## config.mk

```make
export PLATFORM = ihp-sg13g2
export DESIGN_NAME = counter_gen_flat
export DESIGN_NICKNAME = d
export VERILOG_FILES = /design/src/rtl/counter_gen_pkg.sv /design/src/rtl/counter_gen_if.sv /design/src/rtl/counter_gen_chan.sv /design/src/rtl/counter_gen.sv /design/src/flat_wrapper.sv
export SDC_FILE = /design/constraint.sdc
export NUM_CORES = 1
export LEC_CHECK = 0
export ABC_AREA = 1
export BUFFER_PORTS_ARGS = -buffer_cell sg13g2_buf_2
export CAP_MARGIN = 20
export CORE_MARGIN = 17
export CORE_UTILIZATION = 35
export DETAILED_ROUTE_END_ITERATION = 10
export HOLD_SLACK_MARGIN = 0.12
export PLACE_DENSITY = 0.6
export SYNTH_ARGS = -nofsm -noshare
export SYNTH_HDL_FRONTEND = slang
export SYNTH_SLANG_ARGS = --single-unit
```

## constraint.sdc

```tcl
create_clock -name clk -period 3.3 [get_ports clk]
set_input_delay 0.66 -clock clk [delete_from_list [all_inputs] [get_ports clk]]
set_output_delay 0.66 -clock clk [all_outputs]
set_load 0.005 [all_outputs]
```

## src/rtl/counter_gen_pkg.sv

```systemverilog
// Shared types and constants for the multi-channel counter generator.
package counter_gen_pkg;

  typedef enum logic [1:0] {
    ModeUpWrap   = 2'b00,
    ModeDownWrap = 2'b01,
    ModeUpMod    = 2'b10,
    ModeOneShot  = 2'b11
  } mode_t;

  typedef enum logic [1:0] {
    SelCtrl     = 2'b00,
    SelLimit    = 2'b01,
    SelPrescale = 2'b10,
    SelLoad     = 2'b11
  } cfg_sel_t;

  localparam int unsigned CtrlEnBit   = 0;
  localparam int unsigned CtrlModeLsb = 1;
  localparam int unsigned CtrlModeMsb = 2;

  // Channel index width; a single channel still gets a 1-bit index.
  function automatic int unsigned ch_idx_w(input int unsigned channels);
    return (channels > 1) ? $clog2(channels) : 1;
  endfunction

endpackage

```

## src/rtl/counter_gen_if.sv

```systemverilog
// Configuration write bus shared by the counter generator and its driver.
interface counter_gen_if
  import counter_gen_pkg::*;
#(
  parameter int unsigned WIDTH    = 8,
  parameter int unsigned CHANNELS = 4
);

  localparam int unsigned ChW = ch_idx_w(CHANNELS);

  logic             cfg_we;
  logic [ChW-1:0]   cfg_ch;
  cfg_sel_t         cfg_sel;
  logic [WIDTH-1:0] cfg_data;

  modport master (
    output cfg_we,
    output cfg_ch,
    output cfg_sel,
    output cfg_data
  );

  modport slave (
    input cfg_we,
    input cfg_ch,
    input cfg_sel,
    input cfg_data
  );

endinterface

```

## src/rtl/counter_gen_chan.sv

```systemverilog
// One counter channel: config registers, prescaler, mode logic and terminal-count pulse.
module counter_gen_chan
  import counter_gen_pkg::*;
#(
  parameter int unsigned WIDTH = 8
) (
  input  logic             clk,
  input  logic             rst,
  input  logic             i_we,
  input  cfg_sel_t         i_sel,
  input  logic [WIDTH-1:0] i_data,
  output logic [WIDTH-1:0] o_count,
  output logic             o_tc,
  output logic             o_running
);

  logic [WIDTH-1:0] r_count, w_count_d;
  logic [WIDTH-1:0] r_limit, w_limit_d;
  logic [WIDTH-1:0] r_prescale, w_prescale_d;
  logic [WIDTH-1:0] r_pre_cnt, w_pre_cnt_d;
  logic             r_en, w_en_d;
  mode_t            r_mode, w_mode_d;
  logic             r_tc, w_tc_d;
  logic             w_tick;

  assign w_tick = r_en && (r_pre_cnt == r_prescale);

  always_comb begin
    w_count_d    = r_count;
    w_limit_d    = r_limit;
    w_prescale_d = r_prescale;
    w_pre_cnt_d  = r_pre_cnt;
    w_en_d       = r_en;
    w_mode_d     = r_mode;
    w_tc_d       = 1'b0;

    if (r_en) begin
      w_pre_cnt_d = w_tick ? '0 : r_pre_cnt + 1'b1;
    end

    if (w_tick) begin
      unique case (r_mode)
        ModeUpWrap: begin
          w_count_d = r_count + 1'b1;
          w_tc_d    = (r_count == '1);
        end
        ModeDownWrap: begin
          w_count_d = r_count - 1'b1;
          w_tc_d    = (r_count == '0);
        end
        ModeUpMod: begin
          if (r_count >= r_limit) begin
            w_count_d = '0;
            w_tc_d    = 1'b1;
          end else begin
            w_count_d = r_count + 1'b1;
          end
        end
        ModeOneShot: begin
          if (r_count >= r_limit) begin
            w_en_d = 1'b0;
            w_tc_d = 1'b1;
          end else begin
            w_count_d = r_count + 1'b1;
          end
        end
        default: ;
      endcase
    end

    // Register writes override the tick result, including a one-shot auto-disable.
    if (i_we) begin
      unique case (i_sel)
        SelCtrl: begin
          w_en_d      = i_data[CtrlEnBit];
          w_mode_d    = mode_t'(i_data[CtrlModeMsb:CtrlModeLsb]);
          w_pre_cnt_d = '0;
        end
        SelLimit:    w_limit_d    = i_data;
        SelPrescale: w_prescale_d = i_data;
        SelLoad: begin
          w_count_d   = i_data;
          w_pre_cnt_d = '0;
          w_tc_d      = 1'b0;
        end
        default: ;
      endcase
    end
  end

  always_ff @(posedge clk or posedge rst) begin
    if (rst) begin
      r_count    <= '0;
      r_limit    <= '1;
      r_prescale <= '0;
      r_pre_cnt  <= '0;
      r_en       <= 1'b0;
      r_mode     <= ModeUpWrap;
      r_tc       <= 1'b0;
    end else begin
      r_count    <= w_count_d;
      r_limit    <= w_limit_d;
      r_prescale <= w_prescale_d;
      r_pre_cnt  <= w_pre_cnt_d;
      r_en       <= w_en_d;
      r_mode     <= w_mode_d;
      r_tc       <= w_tc_d;
    end
  end

  assign o_count   = r_count;
  assign o_tc      = r_tc;
  assign o_running = r_en;

endmodule

```

## src/rtl/counter_gen.sv

```systemverilog
// Multi-channel counter generator: decodes config writes and packs per-channel outputs.
module counter_gen
  import counter_gen_pkg::*;
#(
  parameter int unsigned WIDTH    = 8,
  parameter int unsigned CHANNELS = 4
) (
  input  logic                      clk,
  input  logic                      rst,
  counter_gen_if.slave              cfg,
  output logic [CHANNELS*WIDTH-1:0] out,
  output logic [CHANNELS-1:0]       tc,
  output logic [CHANNELS-1:0]       running
);

  localparam int unsigned ChW = ch_idx_w(CHANNELS);

  logic [CHANNELS-1:0] w_we;

  for (genvar i = 0; i < CHANNELS; i++) begin : g_chan
    // Indices at or above CHANNELS match no strobe, so such writes are dropped.
    assign w_we[i] = cfg.cfg_we && (cfg.cfg_ch == ChW'(i));

    counter_gen_chan #(
      .WIDTH(WIDTH)
    ) u_chan (
      .clk      (clk),
      .rst      (rst),
      .i_we     (w_we[i]),
      .i_sel    (cfg.cfg_sel),
      .i_data   (cfg.cfg_data),
      .o_count  (out[i*WIDTH +: WIDTH]),
      .o_tc     (tc[i]),
      .o_running(running[i])
    );
  end

endmodule

```

## src/flat_wrapper.sv

```systemverilog
// flat-port wrapper written by rule: the top's interface ports become plain ports
module counter_gen_flat import counter_gen_pkg::*;
#(
  parameter int unsigned WIDTH    = 8,
  parameter int unsigned CHANNELS = 4
)
  (clk, rst, out, tc, running, cfg_cfg_we, cfg_cfg_ch, cfg_cfg_sel, cfg_cfg_data);
  counter_gen_if #(.WIDTH(WIDTH), .CHANNELS(CHANNELS)) cfg_i ();
  input  logic clk;
  input  logic rst;
  output logic [CHANNELS*WIDTH-1:0] out;
  output logic [CHANNELS-1:0] tc;
  output logic [CHANNELS-1:0] running;
  input wire logic [$bits(cfg_i.cfg_we)-1:0] cfg_cfg_we;
  input wire logic [$bits(cfg_i.cfg_ch)-1:0] cfg_cfg_ch;
  input wire logic [$bits(cfg_i.cfg_sel)-1:0] cfg_cfg_sel;
  input wire logic [$bits(cfg_i.cfg_data)-1:0] cfg_cfg_data;
  assign cfg_i.cfg_we = cfg_cfg_we;
  assign cfg_i.cfg_ch = cfg_cfg_ch;
  assign cfg_i.cfg_sel = cfg_cfg_sel;
  assign cfg_i.cfg_data = cfg_cfg_data;
  counter_gen #(.WIDTH(WIDTH), .CHANNELS(CHANNELS)) u_core (.clk(clk), .rst(rst), .cfg(cfg_i), .out(out), .tc(tc), .running(running));
endmodule
```

# == Word level (Yosys, flattened, before mapping) ==
# Index checks and enable logic that the tools add are counted.
# classes
addsub,12
order_cmp,4
eq_ne,26
muxes,80
reduce_logical,35
# op_table
cell,n
$mux W8,36
$pmux W8 S4,4
$add A8 B1 Y8 const B,8
$mux W1,36
$eq A8 B8 Y1,4
$eq A8 B8 Y1 const B,4
$ge A8 B8 Y1,4
$logic_not A8 Y1,4
$sub A8 B1 Y8 const B,4
$eq A2 B2 Y1 const B,12
$reduce_and A2 Y1,12
$eq A2 B1 Y1 const B,6
$logic_not A2 Y1,6
$pmux W1 S3,4
$reduce_or A2 Y1,5
$logic_and A1 B1 Y1,8
# totals
reg_bits,144
output_inout_bits,40

# == Depth between registers and ports, before layout ==
# Gate-level depths: netlist (run 1).
# depth
depth_word,6
depth_mapped,16
ltp_nobuf,16

# == Hierarchy ==
# A second synthesis (run 1) with hierarchy kept.
# unflattened
cells_unflattened,1109
hier_area_um2,15444.4
# modules_own_cells
mod,n_inst,cells_per_inst,area_each_um2,seq_area_each_um2
counter_gen_chan at u_core.g_chan[1].u_chan ...,2,276,3833.4,1763.6
counter_gen_chan at u_core.g_chan[3].u_chan,1,274,3871.6,1763.6
counter_gen_chan at u_core.g_chan[0].u_chan,1,275,3826.2,1763.6
counter_gen,1,8,79.8,0.0

# == Worst setup path after synthesis (run 1) ==
# Ideal clock, no wire load.
# synth_path
path_type,input port to flip-flop
startpoint,input cfg_cfg_we
endpoint,register u_core.g_chan[1].u_chan.r_count[7]
setup_ns,0.120
arrival_ns,1.400
required_time_ns,3.180
path_slack_ns,1.780
stages,8
path_buffers,1
path_cell_list,inv_1 > nor3_1 > inv_1 > nor2_1 > buf_2 > nor2_2 > a22oi_1 > nor2b_2
# synth_between
elab_chain_len,2
# synth_rtl
item,line_no,rtl
from (decl),flat_wrapper.sv:14,input wire logic [$bits(cfg_i.cfg_we)-1:0] cfg_cfg_we;
$logic_and A1 B1 Y1,counter_gen.sv:22,assign w_we[i] = cfg.cfg_we && (cfg.cfg_ch == ChW'(i));
$mux W8,counter_gen_chan.sv:72,if (i_we) begin
via u_core.g_chan[1].u_chan.w_count_d[7],counter_gen_chan.sv:17,"logic [WIDTH-1:0] r_count, w_count_d;"
to (signal assigned),counter_gen_chan.sv:101,r_count <= w_count_d;
to (decl),counter_gen_chan.sv:17,
# The timed path passes the listed nets, and every way through them passes these cells.
# A chain may end at the register's enable or synchronous reset.

# == Worst setup path in the final report (run 1) ==
# layout_path
startpoint,input cfg_cfg_sel[0]
endpoint,register u_core.g_chan[2].u_chan.r_count[1]
# layout_between
elab_chain_len,3
# layout_rtl
item,line_no,rtl
from (decl),flat_wrapper.sv:16,input wire logic [$bits(cfg_i.cfg_sel)-1:0] cfg_cfg_sel;
$eq A2 B2 Y1,counter_gen_chan.sv:73,unique case (i_sel)
$mux W8,counter_gen_chan.sv:73,
$mux W8,counter_gen_chan.sv:72,
via u_core.g_chan[2].u_chan.w_count_d[1],counter_gen_chan.sv:17,
to (signal assigned),counter_gen_chan.sv:101,
to (decl),counter_gen_chan.sv:17,
# The timed path passes the listed nets, and every way through them passes these cells.

==> metrics, run 1 <==
pre-CTS setup slack=~1.3 ns; Antenna Cells=0; routed vias=7744; biggest area consumer among synthesized cells=dfrbpq_1; DRC=0; First-pass DRT Iterations=4; largest net degree at the start of global routing=17; synthesized area=15700 sq um; Worst Path Required=3.54 ns; sequential power share=47.2%; syn nets=1168; Post-DRT Antenna Nets=0; Mapped Cells=1153; Total Wirelength=32700 um; register area=7050 sq um; sequential fraction of the synthesis area=44.9%; gr usage total=7.17%; WL per Instance=25.7 um; Lkg Pwr=~1700 nW; Int Pwr=roughly 5.2 mW; hpwl dp=24500 um; pins over their fanout limit=1; CP endpoint kind=flip-flop; cell with the most instances after synthesis=nand2_1; Crit path arrival time=between 1.5 and 2 ns; vias per cell=a little over 6; worst path cell trace=buf_2 > nand2_1 > nor2_1 > buf_1 > nor2_2 > inv_1 > a21oi_1 > o21ai_1 > nor2_1 > nor2b_1; Ys Warns=1; 1st-iter DRT viols=slightly above 400; hold_buf cts=0; share of layout cells above drive strength 1=about 15%; number of instances in the placed design=1208; starting density of the core=35.7%; RSZ-0062 raised after global routing=no; status=finished, violations left; num ports=55; crit path max-delay cell type=nand2_1; Taps Inserted=0; worst path buffer plus inverter count=3; net switching power=2.06 mW; minimum clock period=roughly 1.6 ns; hold path depth=2; Final Hold Viols=0; Worst Hold Class=reg -> reg; final setup fails=0; CTS tree=done; Core ar.=44000 sq um; WS Path Type=in -> reg; Design Power=7.30 mW; violated checks=max-fanout violations; Fin Setup TNS=0 ns; worst skew pair latency=0.38 ns; max_slew headroom=84.1%; RePlAce Congestion=0.480; f_max=606 MHz; crit path max fanout=8; Placement Rows=55; hold slack=a little under 0.3 ns; top cells by area, synth=dfrbpq_1 (45%), nand2_1 (9.0%), o21ai_1 (6.7%); slowest stage delay, CP=0.25 ns; fin nets=1274; Worst-path clk slew=0.03 ns; Post-CTS Setup Bufs=0; synth unique cells=33; first-pass GRT wire length=~51000 um; synth cell count leaders=nand2_1 (195), dfrbpq_1 (144), nor2_1 (140); logic gate share of total power=24.1%; vias in the first global route=7718; most common flop cell mapped by yosys=dfrbpq_1; switching share of total power=28.2%; period utilisation layout=roughly half; area share of the largest cell type after synthesis=44.9%; Die H=246 um; Final Max Tran Viols=0; Clock Tree Root=buf_8; Clk pwr share=28.7%; CP Depth=10; power per cell area=414 nW/um^2; Worst path top cell family by delay=simple AND/OR/NAND/NOR gates; multi-input logic area=~7300 sq um; PnR worst setup slack=around 1.7 ns; worst vdd ir=10600 uV; Least-Margin Pin Slew=~0.4 ns; # port buffers=between 50 and 60; post-cts sizing count=0; Startpoint Class=primary input; Most Frequent Cell on Critical Path=nor2_1; Post-Layout Cell Count=1273; H-tree depth=5; clk buf depth=3; Die Area=60500 sq um; total grt overflow=0; die width=~250 um; antenna violations before repair=0; syn_area_per_cell=about 14 sq um; Sink Count=144; worst clock skew=0.0152 ns; CTS buffer count=49; Max-cap violations=0; worst-case reg-to-reg path depth=12; number of fill cells=2819; register bit total from synthesis=144; area grow syn2layout=12.1%
[sequential cells by signal (all words and copies together), names as in the netlist]
name and count:
u_core.g_chan.u_chan.o_count 32, u_core.g_chan.u_chan.r_pre_cnt 32, u_core.g_chan.u_chan.r_prescale 32, u_core.g_chan.u_chan.r_mode 8, u_core.g_chan.u_chan.o_running 4, u_core.g_chan.u_chan.r_limit 32
u_core.g_chan.u_chan.o_tc 4
[cells by family (layout without fill, tap and decap cells)]
family                 count (synthesis)  count (layout)  share of synthesized area (%)
AO/OA/AOI/OAI                        228             228                           13.8
XOR/XNOR                              40              40                           3.69
buffers and inverters                202             322                           8.91
flip-flops                           144             144                           44.9
AND/OR/NAND/NOR                      539             539                           28.7
[area by class of cell]
type / instances / share of cell area (%)
flip-flops and latches: 144 / 40.0
clock buffers: 49 / 8.53
multi-input cells: 807 / 41.2
inverters: 154 / 4.94
repair buffers: 103 / 4.80
clock inverters: 16 / 0.494
[final timing paths]
path / slack (ns) / from / to
worst min-delay path: 0.29 / u_core.g_chan[2].u_chan.r_prescale[0] / u_core.g_chan[2].u_chan.r_prescale[0]
worst min register to register: 0.29 / u_core.g_chan[2].u_chan.r_prescale[0] / u_core.g_chan[2].u_chan.r_prescale[0]
min in group asynchronous: 0.59 / rst / u_core.g_chan[1].u_chan.r_prescale[6]
worst max-delay path: 1.65 / cfg_cfg_sel[0] / u_core.g_chan[2].u_chan.o_count[1]
max in group asynchronous: 1.90 / rst / u_core.g_chan[0].u_chan.r_mode[0]
worst max register to register: 1.81 / u_core.g_chan[2].u_chan.o_count[3] / u_core.g_chan[2].u_chan.o_count[5]
[worst register-to-register path, delay by kind of cell (launching register included)]
family | cells | stage delay (ns)
flops | 1 | 0.26
buf+inv | 1 | 0.11
compound gates | 2 | 0.28
simple gates | 9 | 0.73
[per-stage QoR]
| stage | utilization (%) | cell area [sq um] |
|---|---|---|
| global route | 40.1 | 17600 |
| CTS | 40.1 | 17600 |
| global placement | 36.5 | 16000 |
| floorplan | - | 15700 |
| detailed placement | 36.5 | 16000 |
| finish | 40.1 | 17600 |
[power groups by stage]
stage	registers [mW]	logic (mW)	clock network, mW
after global routing	3.52	1.99	2.19
after global placement	3.47	1.73	0
after floorplan	3.28	1.51	0
after CTS	3.46	1.76	2.11
final	3.45	1.76	2.09
after detailed placement	3.47	1.75	0
[cells in the final DEF, fill, tap and decap left out, drive strengths merged]
master	count
dfrbpq	144
nand2b	6
nand3	28
inv	170
nor4	17
xnor2	34
nand4	6
a21oi	68
xor2	6
nor2	167
a221oi	4
and3	1
and2	3
buf	152
a22oi	39
and4	1
o21ai	116
nor3	50
a21o	1
nand2	224
nor2b	33
nand3b	3
[metal layers]
metal   wire, um  vias up  part of all wire [%]  global-route usage [%]
Metal1         -     4076                     -                       -
Metal2     16900     3526                    52                    17.2
Metal3     15100      142                    46                    12.0
Metal4       778        0                   2.4                  0.0287
Metal5         0        -                     0                       0
Note: power is estimated with default switching activity, not from simulation.
==> inputs of run 2 (changes only) <==
==> constraint.sdc (replaced) <==
create_clock -name clk -period 1.5 [get_ports clk]
set_input_delay 0.3 -clock clk [delete_from_list [all_inputs] [get_ports clk]]
set_output_delay 0.3 -clock clk [all_outputs]
set_load 0.005 [all_outputs]
==> metrics, run 2 (synthesis gave the netlist of run 1 again) <==
die width=246 um; Clock Tree Root=buf_8; Taps Inserted=0; Placement Rows=55; DRC=0; starting density of the core=a little over a third; antenna violations before repair=0; Die Area=60500 sq um; violated checks=max-fanout violations; Worst Hold Class=in -> reg; Die H=246 um; sequential power share=46.6%; worst-case reg-to-reg path depth=10; hpwl dp=25600 um; RePlAce Congestion=0.486; Crit path arrival time=1.60 ns; period utilisation layout=90.7%; gr usage total=7.28%; Antenna Cells=0; 1st-iter DRT viols=~420; final non-filler cell area=18100 sq um; worst clock skew=0.00971 ns; CP endpoint kind=flip-flop; total grt overflow=0; fin nets=around 1300; pins over their fanout limit=1; WS Path Type=reg -> reg; hold path depth=2; Max-cap violations=0; Post-DRT Antenna Nets=0; Lkg Pwr=1700 nW; pre-CTS setup slack=0.0987 ns; worst skew pair latency=0.38 ns; final setup fails=0; worst vdd ir=13100 uV; Metal4 WL=roughly 800 um; Final Hold Viols=0; first-pass GRT wire length=51900 um; logic gate share of total power=25.1%; First-pass DRT Iterations=4; CTS buffer count=49; area grow syn2layout=15.1%; area of placed instances=16400 sq um; Sink Count=144; PnR worst setup slack=0.139 ns; status=finished, violations left; switching share of total power=28.1%; routed vias=7911; power per cell area=between 800 and 900 nW/um^2; commonest non-fill, non-tap cell in the layout=nand2_1; crit path max fanout=5; largest net degree at the start of global routing=17; num ports=55; minimum clock period=1.36 ns; Least-Margin Pin Slew=0.368 ns; Worst Path Required=1.74 ns; vias per cell=5.98; Startpoint Class=flip-flop; Worst-path clk slew=0.03 ns; # port buffers=54; Final Max Tran Viols=0; clk buf depth=3; Core ar.=44000 sq um; f_max=735 MHz; max_slew headroom=85.3%; most frequent cells in the layout=nand2_1 (193), inv_1 (153), dfrbpq_1 (142); CTS tree=done; share of layout cells above drive strength 1=between 10% and 20%; H-tree depth=5; WL per Instance=25.2 um; routed wl Metal3=14900 um; Int Pwr=11.6 mW; net switching power=4.56 mW; Clk pwr share=roughly 28%; Total Wirelength=33300 um; vias in the first global route=7863; Metal2 WL=~18000 um
[run 2: cell count changes in the layout (fill, tap and decap cells not counted), moves of 2 or more]
cell           delta
nand2_2           +2
buf_1            +25
buf_2            +15
dfrbpq_2          +2
buf_4             +6
dlygate4sd3_1     +3
dfrbpq_1          -2
nand2_1           -2
[run 2: repair_timing]
action                                  4_1_cts  5_1_grt
hold endpoints to repair                      2        1
gates resized for setup                       0        7
setup buffers                                 0        3
hold buffers                                  2        1
endpoints found under the setup margin        0       18
[run 2: power groups by stage]
| stage | sequential (mW) | combinational [mW] | clock (mW) |
|---|---|---|---|
| floorplan | 7.21 | 3.32 | 0 |
| global placement | 7.56 | 3.99 | 0 |
| detailed placement | 7.57 | 4.04 | 0 |
| CTS | 7.54 | 4.07 | 4.63 |
| global route | 7.67 | 4.60 | 4.82 |
| finish | 7.54 | 4.06 | 4.59 |
[run 2: metrics by stage]
| stage | cells | setup TNS (ns) | hold slack [ns] | util (%) | power [mW] |
|---|---|---|---|---|---|
| after floorplan | 1153 | 0 | 0.261 | - | 10.5 |
| after CTS | 1318 | 0 | 0.130 | 41.0 | 16.2 |
| after detailed placement | 1251 | 0 | 0.281 | 37.3 | 11.6 |
| final | 1322 | 0 | 0.150 | 41.1 | 16.2 |
| after global routing | 1322 | -0.0402 | 0.123 | 41.1 | 17.1 |
| after global placement | 1251 | 0 | 0.279 | 37.3 | 11.6 |
[run 2: worst max-delay path, cell delays in order, from the launching register on]
cell      delay [ns]
dfrbpq_1        0.21
buf_1           0.15
inv_4           0.06
nor3_1          0.17
nand2_2         0.11
nor2_2          0.07
nand2_1         0.13
xnor2_1         0.13
nor2_1          0.07
nor2_1          0.05
nor3_1          0.07
[run 2: per-layer routing]
layer	up-vias	track usage [%]	share of wire, %
Metal1	4191	-	-
Metal2	3583	17.7	53
Metal3	135	12.0	45
Metal4	2	0.0932	2.4
Metal5	-	0	0.0060
[run 2: final cells by class]
class                      count  area [sq um]
fill                        2821         25900
multi-input combinational    807          7280
sequential                   144          7060
clock buffer                  49          1500
timing repair buffer         152          1300
inverter                     154           876
clock inverter                16          87.1
[run 2: path summary, 6_finish.rpt]
path / start / to / slack [ns]
setup / recovery: u_core.g_chan[2].u_chan.o_count[2] / u_core.g_chan[2].u_chan.o_count[7] / 0.14
max in group asynchronous: rst / u_core.g_chan[1].u_chan.o_count[5] / 0.80
hold / removal: cfg_cfg_data[5] / u_core.g_chan[2].u_chan.r_limit[5] / 0.15
hold reg to reg: u_core.g_chan[0].u_chan.o_running / u_core.g_chan[0].u_chan.r_pre_cnt[0] / 0.29
min in group asynchronous: rst / u_core.g_chan[3].u_chan.r_limit[6] / 0.30
setup reg to reg: u_core.g_chan[2].u_chan.o_count[2] / u_core.g_chan[2].u_chan.o_count[7] / 0.14
==> inputs of run 3 (changes only) <==
--- a/config.mk
+++ b/config.mk
@@ -7,7 +7,7 @@
 export LEC_CHECK = 0
 export ABC_AREA = 1
 export BUFFER_PORTS_ARGS = -buffer_cell sg13g2_buf_2
-export CAP_MARGIN = 20
+export CAP_MARGIN = 15
 export CORE_MARGIN = 17
 export CORE_UTILIZATION = 35
 export DETAILED_ROUTE_END_ITERATION = 10
@@ -15,4 +15,5 @@
 export PLACE_DENSITY = 0.6
 export SYNTH_ARGS = -nofsm -noshare
 export SYNTH_HDL_FRONTEND = slang
+export SYNTH_HIERARCHICAL = 1
 export SYNTH_SLANG_ARGS = --single-unit
==> metrics, run 3 <==
H-tree depth=5; Crit path arrival time=1.57 ns; Die Area=59600 sq um; r2r setup slk=between 0.15 and 0.2 ns; Metal4 WL=478 um; syn nets=1124; Ys Warns=8; synthesized area=15400 sq um; status=finished, violations left; Worst Hold Class=in -> reg; power per cell area=904 nW/um^2; Mapped Cells=1109; Min-Delay Endpoint=u_core/g_chan[1].u_chan/r_limit[2]; PnR worst setup slack=around 0.16 ns; Least-Margin Pin Slew=0.273 ns; routed wl Metal3=13700 um; period utilisation layout=89.0%; hold path depth=2; # port buffers=54; most frequent cells in the layout=nand2_1 (171), inv_1 (169), dfrbpq_1 (144); register bit total from synthesis=roughly 140; worst-case reg-to-reg path depth=12; Worst Path Required=1.73 ns; DRC=0; Taps Inserted=0; routed vias=7440; CTS buffer count=between 40 and 50; area of placed instances=16200 sq um; biggest area consumer among synthesized cells=dfrbpq_1; Final Hold Viols=0; Post-DRT Antenna Nets=0; vias per cell=5.80; number of instances in the placed design=roughly 1200; R2R Path Start=u_core/g_chan[1].u_chan/o_count[1]; net switching power=4.49 mW; starting density of the core=35.4%; DR top layer=Metal4; first-pass GRT wire length=around 48000 um; share of layout cells above drive strength 1=19.3%; synth unique cells=33; vias in the first global route=7574; cell with the most instances after synthesis=nand2_1; Fin Setup TNS=0 ns; slowest stage delay, CP=0.28 ns; Design Power=16.1 mW; pins over their fanout limit=1; syn_area_per_cell=roughly 14 sq um; endpoint of the worst register-to-register path=u_core/g_chan[1].u_chan/o_count[3]; switching share of total power=approximately 28%; Max-cap violations=0; Final Util=40.9%; CTS tree=done; sequential power share=47.4%; 1st-iter DRT viols=466; max_slew headroom=89.1%; RePlAce Congestion=0.474; Antenna Cells=0; Final Max Tran Viols=0; Int Pwr=11.6 mW; WS Path Type=reg -> reg; Die H=244 um; Startpoint Class=flip-flop; minimum clock period=1.34 ns; Clock Tree Root=buf_8; Lkg Pwr=1690 nW; final setup fails=0; CP endpoint kind=flip-flop; clk buf depth=3; Placement Rows=55; die width=244 um; Total Wirelength=between 30000 and 40000 um; f_max=about 750 MHz; sequential fraction of the synthesis area=45.7%; hold_buf cts=0; hold slack=roughly 0.18 ns; worst vdd ir=roughly 24000 uV; logic gate share of total power=24.2%; crit path max-delay cell type=dfrbpq_1; worst clock skew=0.00384 ns; worst skew pair latency=~0.37 ns; final non-filler cell area=17900 sq um; fin nets=around 1300; Core ar.=43600 sq um; Post-Layout Cell Count=1282; synth cell count leaders=nand2_1 (171), inv_1 (153), dfrbpq_1 (144); First-pass DRT Iterations=4; antenna violations before repair=0; hpwl dp=23600 um; commonest non-fill, non-tap cell in the layout=nand2_1; worst path cell trace=nor2_1 > nor2_1 > nand3_1 > nand2_1 > nand2_1 > nand2_1 > nand2_2 > nand2_2 > nand3_1 > nand2_2 > a21oi_1 > a22oi_1; Clk pwr share=between 20% and 30%; gr usage total=6.83%; total grt overflow=0; Sink Count=144; largest net degree at the start of global routing=17; most common flop cell mapped by yosys=dfrbpq_1; Worst-path clk slew=around 0.03 ns; Metal2 WL=16300 um; num ports=55; pre-CTS setup slack=0.0569 ns; area grow syn2layout=15.6%; WL per Instance=23.7 um; crit path max fanout=7; area share of the largest cell type after synthesis=45.7%; top cells by area, synth=dfrbpq_1 (46%), nand2_1 (8.0%), o21ai_1 (7.5%); violated checks=max-fanout violations; Worst Hold Launch=cfg_cfg_data[2]
[run 3: cell families after synthesis]
| family | after synthesis | synth area share (%) |
|---|---|---|
| AND/OR/NAND/NOR | 500 | 28.3 |
| buffers and inverters | 199 | 8.15 |
| AO/OA/AOI/OAI | 227 | 14.1 |
| flip-flops | 144 | 45.7 |
| XOR/XNOR | 34 | 3.20 |
| multiplexers | 5 | 0.587 |
[run 3: power by group through the flow]
| stage | sequential (mW) | combinational (mW) | clock (mW) |
|---|---|---|---|
| after floorplan | 7.43 | 2.87 | 0 |
| after global placement | 7.69 | 3.85 | 0 |
| after detailed placement | 7.70 | 3.91 | 0 |
| after CTS | 7.67 | 3.93 | 4.62 |
| after global routing | 7.80 | 4.42 | 4.82 |
| final | 7.65 | 3.91 | 4.58 |
[run 3: critical path, delay by kind of cell (launching register included)]
family / cells / cell delay, ns
simple gates: 10 / 0.75
compound gates: 2 / 0.18
flops: 1 / 0.28
[run 3: worst max path at each step]
| stage | depth (start not counted) | end | from | slack (ns) |
|---|---|---|---|---|
| after global routing | 13 | u_core/g_chan[0].u_chan/o_count[4] | u_core/g_chan[0].u_chan/o_count[2] | -0.006 |
| after global placement | 8 | u_core/g_chan[0].u_chan/o_count[5] | cfg_cfg_we | 0.1 |
| after CTS | 12 | u_core/g_chan[1].u_chan/o_count[6] | u_core/g_chan[1].u_chan/o_count[1] | 0.17 |
| after floorplan | 11 | u_core/g_chan[0].u_chan/o_count[7] | u_core/g_chan[0].u_chan/o_count[2] | 0.36 |
| after detailed placement | 8 | u_core/g_chan[0].u_chan/o_count[4] | cfg_cfg_we | 0.06 |
| final | 12 | u_core/g_chan[1].u_chan/o_count[3] | u_core/g_chan[1].u_chan/o_count[1] | 0.16 |
[run 3: what timing repair did]
item / CTS / global route
setup endpoints to repair: 0 / 4
gates resized for setup: 0 / 0
setup buffers: 0 / 2
[run 3: final cells by class]
class / count / area [sq um]
clock buffer: 49 / 1500
clock inverter: 16 / 87.1
fill: 2786 / 25800
inverter: 175 / 1010
multi-input combinational: 766 / 7130
sequential: 144 / 7050
timing repair buffer: 132 / 1070
[run 3: layer usage]
layer,vias to the layer above,track usage (%)
Metal3,84,11.1
Metal5,-,0
Metal1,4052,-
Metal2,3304,16.7
Metal4,0,0.0659
